`config.mk`:
```
export PLATFORM = asap7
export DESIGN_NAME = issue_scheduler
export DESIGN_NICKNAME = d
export VERILOG_FILES = /design/src/rtl/issue_scheduler.sv
export SDC_FILE = /design/constraint.sdc
export NUM_CORES = 1
export LEC_CHECK = 0
export BUFFER_PORTS_ARGS = -buffer_cell BUFx2_ASAP7_75t_R
export CORE_AREA = 1 1 15 11.7
export CORNER = BC
export DETAILED_ROUTE_END_ITERATION = 8
export DIE_AREA = 0 0 16 12.7
export PLACE_DENSITY = 0.78
export SLEW_MARGIN = 15
export SYNTH_ARGS = -nofsm -noshare
export SYNTH_HDL_FRONTEND = slang
export SYNTH_SLANG_ARGS = --single-unit
```
`constraint.sdc`:
```
# times in ps, capacitances in fF
create_clock -name clock -period 2510 [get_ports clock]
set_clock_uncertainty 15 [all_clocks]
set_input_delay 0 -clock clock [delete_from_list [all_inputs] [get_ports clock]]
set_output_delay 0 -clock clock [all_outputs]
set_load 5 [all_outputs]
```
`src/rtl/issue_scheduler.sv`:
```
// Oldest-first issue select for the reservation station, with structural hazard
// tracking for a non-pipelined multiplier and a single outstanding memory op.
module issue_scheduler #(
    parameter int N_WAY    = 2,
    parameter int N_RS     = 8,
    parameter int AGE_W    = 4,
    parameter int MULT_LAT = 4
) (
    input  logic                             clock,
    input  logic                             reset,
    input  logic [N_RS-1:0]                  entry_valid,
    input  logic [N_RS-1:0]                  entry_ready,
    input  logic [N_RS*AGE_W-1:0]            entry_age,
    input  logic [N_RS*2-1:0]                entry_fu,
    input  logic                             ex_stall,
    input  logic                             mem_done,
    output logic [N_RS-1:0]                  grant,
    output logic [N_WAY*$clog2(N_RS)-1:0]    issue_idx,
    output logic [N_WAY-1:0]                 slot_valid,
    output logic [$clog2(N_WAY):0]           issue_num,
    output logic                             mult_busy,
    output logic                             mem_busy
);

    localparam int IDX_W = $clog2(N_RS);
    localparam int CNT_W = $clog2(MULT_LAT + 1);
    localparam int NUM_W = $clog2(N_WAY) + 1;

    localparam logic [1:0] FU_MULT = 2'b01;
    localparam logic [1:0] FU_MEM  = 2'b10;
    localparam logic [1:0] FU_ILL  = 2'b11;

    typedef enum logic {M_IDLE, M_BUSY} mem_state_t;

    mem_state_t             mem_state_q, mem_state_d;
    logic [CNT_W-1:0]       mult_cnt_q, mult_cnt_d;

    logic [N_RS-1:0]        elig, avail, grant_raw;
    logic [N_WAY-1:0]       sv_raw;
    logic [N_WAY*IDX_W-1:0] idx_raw;
    logic                   mult_taken, mem_taken, found;
    logic                   mult_ok, mem_ok;
    logic [IDX_W-1:0]       best;
    logic [AGE_W-1:0]       best_age;
    logic [1:0]             best_fu, fu_i;
    logic                   block_issue, mult_fire, mem_fire;

    // Each slot greedily takes the oldest remaining candidate; a slot skips a
    // second MULT/MEM rather than stopping, so younger ALU ops still issue.
    always_comb begin
        mult_ok    = (mult_cnt_q == '0);
        mem_ok     = (mem_state_q == M_IDLE) || mem_done;
        elig       = '0;
        fu_i       = '0;
        grant_raw  = '0;
        sv_raw     = '0;
        idx_raw    = '0;
        mult_taken = 1'b0;
        mem_taken  = 1'b0;
        found      = 1'b0;
        best       = '0;
        best_age   = '0;
        best_fu    = '0;
        for (int i = 0; i < N_RS; i++) begin
            fu_i    = entry_fu[2*i +: 2];
            elig[i] = entry_valid[i] && entry_ready[i] && (fu_i != FU_ILL) &&
                      ((fu_i != FU_MULT) || mult_ok) && ((fu_i != FU_MEM) || mem_ok);
        end
        avail = elig;
        for (int k = 0; k < N_WAY; k++) begin
            found    = 1'b0;
            best     = '0;
            best_age = '0;
            best_fu  = '0;
            for (int i = 0; i < N_RS; i++) begin
                fu_i = entry_fu[2*i +: 2];
                if (avail[i] && !((fu_i == FU_MULT) && mult_taken) &&
                    !((fu_i == FU_MEM) && mem_taken) &&
                    (!found || (entry_age[i*AGE_W +: AGE_W] < best_age))) begin
                    found    = 1'b1;
                    best     = IDX_W'(i);
                    best_age = entry_age[i*AGE_W +: AGE_W];
                    best_fu  = fu_i;
                end
            end
            if (found) begin
                grant_raw[best]            = 1'b1;
                avail[best]                = 1'b0;
                sv_raw[k]                  = 1'b1;
                idx_raw[k*IDX_W +: IDX_W]  = best;
                if (best_fu == FU_MULT) mult_taken = 1'b1;
                if (best_fu == FU_MEM)  mem_taken  = 1'b1;
            end
        end
    end

    assign block_issue = ex_stall || reset;
    assign grant       = block_issue ? '0 : grant_raw;
    assign slot_valid  = block_issue ? '0 : sv_raw;
    assign issue_idx   = block_issue ? '0 : idx_raw;
    assign mult_fire   = mult_taken && !block_issue;
    assign mem_fire    = mem_taken && !block_issue;

    always_comb begin
        issue_num = '0;
        for (int k = 0; k < N_WAY; k++) begin
            issue_num = issue_num + NUM_W'(slot_valid[k]);
        end
    end

    // Occupancy counter keeps counting down even while issue is stalled.
    always_comb begin
        mult_cnt_d = mult_cnt_q;
        if (mult_fire) begin
            mult_cnt_d = CNT_W'(MULT_LAT - 1);
        end else if (mult_cnt_q != '0) begin
            mult_cnt_d = mult_cnt_q - CNT_W'(1);
        end
    end

    always_comb begin
        mem_state_d = mem_state_q;
        case (mem_state_q)
            M_IDLE: if (mem_fire) mem_state_d = M_BUSY;
            M_BUSY: if (mem_done && !mem_fire) mem_state_d = M_IDLE;
            default: mem_state_d = M_IDLE;
        endcase
    end

    always_ff @(posedge clock or posedge reset) begin
        if (reset) begin
            mult_cnt_q  <= '0;
            mem_state_q <= M_IDLE;
        end else begin
            mult_cnt_q  <= mult_cnt_d;
            mem_state_q <= mem_state_d;
        end
    end

    assign mult_busy = (mult_cnt_q != '0);
    assign mem_busy  = (mem_state_q == M_BUSY);

endmodule

```
==> results of run 1 <==
## worst max-delay path: cells and delay by family, from the launching register on
kind                      cells  cell delay, ps
AOI/OAI and AO/OA            27             733
and+or+nand+nor              21             592
xor gates and xnor gates      1              33
DFF                           1              53
buffers and inverters         1              20
## metrics by stage
step / utilization / cells / power (mW) / area (um^2)
floorplan: - / 744 / 0.115 / 79.2
global placement: 0.581 / 881 / 0.128 / 85.3
detailed placement: 0.581 / 881 / 0.128 / 85.3
CTS: 0.587 / 891 / 0.133 / 86.1
global route: 0.587 / 891 / 0.138 / 86.1
finish: 0.587 / 891 / 0.134 / 86.1
## layer usage
| layer | vias up | share of wire | wire length [um] | track usage |
|---|---|---|---|---|
| M7 | - | 0 | 0 | 0 |
| M4 | 45 | 0.15 | 313 | 0.0236 |
| M1 | 2938 | - | - | - |
| M3 | 664 | 0.45 | 966 | 0.230 |
| M6 | 0 | 0 | 0 | 0 |
| M5 | 0 | 0.014 | 29 | 0.00968 |
| M2 | 4125 | 0.39 | 833 | 0.322 |
## flip-flops by register name, summed over array words and instances, names as in the netlist
signal      count
mult_cnt_q      3
mem_busy        1
## path summary, 6_finish.rpt
path	cells past startpoint	endpoint	startpoint	slack (ps)
min reg2reg	1	mult_cnt_q[2]$_DFFE_PP0P_	mult_cnt_q[2]$_DFFE_PP0P_	26
min	6	mult_cnt_q[2]$_DFFE_PP0P_	reset	2
min in group clock	5	mem_busy$_DFF_PP0_	mem_done	4
max in group asynchronous	6	mult_cnt_q[0]$_DFFE_PP0P_	reset	2465
max reg2reg	50	mem_busy$_DFF_PP0_	mult_cnt_q[0]$_DFFE_PP0P_	1037
max	50	grant[1]	mult_cnt_q[0]$_DFFE_PP0P_	1004
## logic make-up after synthesis
family / synth area share
and+or+nand+nor: 0.398
other: 0.000553
xor gates and xnor gates: 0.00627
buffers and inverters: 0.0764
adders and majority gates: 0.0199
AOI/OAI and AO/OA: 0.480
DFF: 0.0192
## cell usage after synthesis, drive strengths merged
master	instances
AND2	51
AND3	40
AND4	21
AND5	5
AO21	73
AO211	18
AO22	3
AO221	15
AO222	2
AO31	14
AO32	7
AO33	1
AOI21	24
AOI211	10
AOI22	4
AOI221	3
BUF	28
DFFASRHQN	4
INV	80
MAJ	12
NAND2	54
NAND3	12
NOR2	31
NOR3	12
OA21	49
OA211	36
OA22	3
OA31	8
OA33	3
OAI21	22
OR2	24
OR3	45
OR4	18
OR5	5
TIEHI	1
XNOR2	3
## where the power goes
group / switching, mW / internal [mW]
Combinational: 0.0705 / 0.0551
Clock: 0.000943 / 0.00283
Sequential: 0.00111 / 0.00321
Total: 0.0726 / 0.0612
## cell type report
cell class	instances	area, um^2
Clock buffer	3	0.306
Fill cell	853	60.6
Inverter	80	3.51
Multi-Input combinational cell	628	71.4
Sequential cell	4	1.52
Tap cell	78	2.27
Tie cell	4	0.175
Timing Repair Buffer	94	6.85
## repair_timing
action                    CTS  global route
hold buffers                7             0
hold endpoints to repair    5             0
setup buffers               0             0
==> reports/qor.csv, run 1 <==
metric;value;unit
cp-end-kind;output pin;
die-area;203;um^2
clk_pin_slew;8;ps
critPathMaxStageDelay;53;ps
synth_warnings;1;
post-synth-top-area-cell;AO21x1;
drt_iter0_markers;201;
grt_max_degree;17;
grt_usage;0.121;
clockBufferDepth;2;
crit_slowest_cell;DFFASRHQNx1;
ys_types;53;
gp_congestion;0.647;
clock_latency;33;ps
port-buffer-count;87;
htree_levels;1;
via_count;7772;
rsz0062_at_grt;no;
hold_class;input pin to asynchronous set/reset pin;
wl_per_cell;2.41;um
maxSlewViolCount;0;
setup_viol;0;
fp.dieW;16;um
critPathLaunchType;flop;
cts_root_buffer;BUFx4;
crit_arrival;1491;ps
fmax;664;MHz
post-route-drc-count;0;
wl;2140;um
place_ws;1062;ps
final_cell_mix;94 x BUFx2, 79 x INVx1, 72 x AO21x1, 51 x NAND2x1;
die_h;12.7;um
initial_utilization;0.539;
power_leakage;55.7;nW
whs;1.58;ps
min_period;1506;ps
p_per_area;1550;nW/um^2
required;2495;ps
syn_inst;741;
pin_count;88;
cts_tree;done;
grt_pass1_wl;3310;um
diodes;0;
ys_seq_area_frac;0.0192;
status;completed;
synth_area_leaders;AO21x1 8.0%, OA21x2 6.3%, NAND2x1 5.6%, AND2x2 5.4%, AO211x2 5.3%;
synth_top_area_share;0.0797;
finalCritPeriodShare;0.600;
cts_made_buffers;3;
maxCapViolations;0;
route.antenna.remaining_nets;0;
drive_gt1_frac;0.415;
mostFrequentLayoutCell;BUFx2;
fin_nets;883;
core_area;147;um^2
grt_pass1_vias;6603;
crit_fanout;16;
drt_pass1_iterations;5;
cts_sinks;4;
dp_hpwl;1800;um
rows;39;
relSlewSlack;0.768;
post_cts_resize_count;0;
worstMarginPinSlew;74.1;ps
grt-ovfl-total;0;
setup_ws;1004;ps
synth_seq_cells;4;
hold_viol;0;
via_per_inst;8.72;
irDropWorstVdd;0.542;mV
synth_area;79.0;um^2
cpMostUsedCell;OA211x2;
synth_area_per_cell;0.107;um^2
crit_type;flop to output pin;
syn_to_final_growth;8.91;%
setup_tns;0;ps
(Power assumes the default switching activity.)
==> inputs of run 2 (changes only) <==
Clock period 2510 ps to 1500 ps, I/O delays scaled along.
==> run 2 against run 1 <==
  * Die area unchanged
  * Clock power increased by 68%
  * Total power increased by 69%
  * Critical path depth unchanged
  * Combinational power increased by 68%
  * Final cell count increased by 0.11%
  * Via count increased by 0.94%
  * Sequential share of layout area about the same
  * Hold slack got worse by 0.56 ps
  * Register-to-register slack got worse by 960 ps
  * Routed wire length increased by 1.9%
  * Flip-flop and latch count unchanged
  * Critical path type unchanged
  * Largest cell class unchanged
  * Highest routed layer unchanged
==> reports/qor.csv, run 2 (synthesis results as in run 1) <==
metric;value;unit;change
cts_tree;done;;
via_count;7845;;+0.94%
fmax;685;MHz;
reg2reg_depth;50;;unchanged
dp_hpwl;1820;um;+0.94%
crit_arrival;1445;ps;-47 ps
largest_reg_flops;3;;unchanged
min_period;1460;ps;
crit_type;flop to output pin;;
mostFrequentLayoutCell;BUFx2;;
syn_to_final_growth;9.06;%;
initial_utilization;0.539;;unchanged
fp.dieW;16;um;unchanged
final_cell_mix;94 x BUFx2, 79 x INVx1, 72 x AO21x1, 51 x NAND2x1;;
grt_usage;0.123;;+0.00166
cts_made_buffers;3;;unchanged
drt_pass1_iterations;4;;-1
wl;2180;um;+1.9%
maxSlewViolCount;0;;unchanged
status;completed;;
finalCritPeriodShare;0.973;;
drive_gt1_frac;0.418;;+0.00318
wl_m3;984;um;+1.9%
grt-ovfl-total;0;;unchanged
placed_cells;882;;+0.11%
cts_root_buffer;BUFx4;;
hold_viol;0;;unchanged
hold_class;input pin to asynchronous set/reset pin;;
diodes;0;;unchanged
required;1485;ps;-1010 ps
maxCapViolations;0;;unchanged
setup_ws;40.4;ps;-963 ps
clock_latency;33;ps;about the same
htree_levels;1;;unchanged
port-buffer-count;87;;unchanged
via_per_inst;8.79;;+0.83%
setup_viol;0;;unchanged
crit_slowest_cell;DFFASRHQNx1;;
seq_area;1.52;um^2;unchanged
irDropWorstVdd;0.882;mV;+63%
reg2reg_to;mem_busy$_DFF_PP0_;;
fin_cells;892;;+0.11%
multi_input_area;71.5;um^2;about the same
cts_sinks;4;;unchanged
r2r_start;mult_cnt_q[0]$_DFFE_PP0P_;;
relSlewSlack;0.778;;+0.00966
grt_max_degree;17;;unchanged
die-area;203;um^2;unchanged
crit_fanout;16;;unchanged
rsz0062_at_grt;no;;
place_ws;76.7;ps;-985 ps
power_leakage;55.8;nW;+0.19%
gp_congestion;0.647;;about the same
clk_pin_slew;8;ps;about the same
route.antenna.remaining_nets;0;;unchanged
drt_iter0_markers;222;;+10%
die_h;12.7;um;unchanged
pin_count;88;;unchanged
rows;39;;unchanged
setup_tns;0;ps;unchanged
fin_nets;884;;+0.11%
critPathMaxStageDelay;53;ps;about the same
wl_per_cell;2.45;um;+1.8%
cp-end-kind;output pin;;
grt_pass1_vias;6725;;+1.8%
wl_m2;850;um;+2.0%
num-fill-cells;878;;+2.9%
postCtsSetupBuffers;0;;unchanged
clockBufferDepth;2;;unchanged
r2r_setup_slack;75;ps;-962 ps
critPathLaunchType;flop;;
regMostFlops;mult_cnt_q;;
grt_pass1_wl;3340;um;+0.97%
core_area;147;um^2;unchanged
post-route-drc-count;0;;unchanged
p_per_area;2620;nW/um^2;+68%
worstMarginPinSlew;71.0;ps;-3.09 ps
route.m4.wl;317;um;+1.3%
==> run 2: worst max-delay path by stage <==
| stage | depth (start not counted) | end | slack (ps) | from |
|---|---|---|---|---|
| final | 50 | grant[4] | 40 | mult_cnt_q[0]$_DFFE_PP0P_ |
| after global routing | 50 | grant[3] | 11 | mem_busy$_DFF_PP0_ |
| after CTS | 50 | grant[1] | 39 | mem_busy$_DFF_PP0_ |
| after detailed placement | 50 | grant[1] | 77 | mem_busy$_DFF_PP0_ |
| after global placement | 50 | grant[4] | 90 | mult_cnt_q[0]$_DFFE_PP0P_ |
| after floorplan | 54 | mult_cnt_q[0]$_DFFE_PP0P_ | 195 | mult_cnt_q[0]$_DFFE_PP0P_ |
==> run 2: repair_timing <==
action	4_1_cts	5_1_grt
endpoints found under the setup margin	0	7
resized for setup	0	2
hold buffers	7	0
endpoints found under the hold margin	5	0
==> run 2: layout make-up <==
class / count / share of cell area
Tie cell: 4 / 0.00203
Sequential cell: 4 / 0.0176
Tap cell: 78 / 0.0264
Clock buffer: 3 / 0.00355
Timing Repair Buffer: 95 / 0.0805
Multi-Input combinational cell: 628 / 0.829
Inverter: 80 / 0.0408
==> run 2: critical path, delay by kind of cell (launching register included) <==
family | cells | cell delay (ps)
buf+inv | 2 | 44
simple gates | 19 | 517
flops | 1 | 53
compound gates | 28 | 741
xor+xnor | 1 | 33
==> run 2: layer usage <==
metal,track usage,share of wire,vias to the layer above
M7,0,0,-
M6,0,0,0
M5,0.0107,0.014,0
M4,0.0228,0.15,49
M3,0.236,0.45,674
M2,0.324,0.39,4181
M1,-,-,2941
==> run 2: per-stage QoR <==
step / utilization / hold slack, ps / power [mW] / cell area [um^2]
floorplan: - / -19.7 / 0.192 / 79.2
global placement: 0.582 / -3.35 / 0.215 / 85.4
detailed placement: 0.582 / -3.40 / 0.215 / 85.4
CTS: 0.587 / 0.716 / 0.223 / 86.2
global route: 0.588 / 2.70 / 0.233 / 86.2
finish: 0.588 / 1.03 / 0.226 / 86.2
==> run 2: power breakdown <==
part           switching [mW]  internal [mW]  total (mW)
Sequential            0.00186        0.00537     0.00723
Combinational           0.119         0.0931       0.212
Clock                 0.00159        0.00473     0.00632
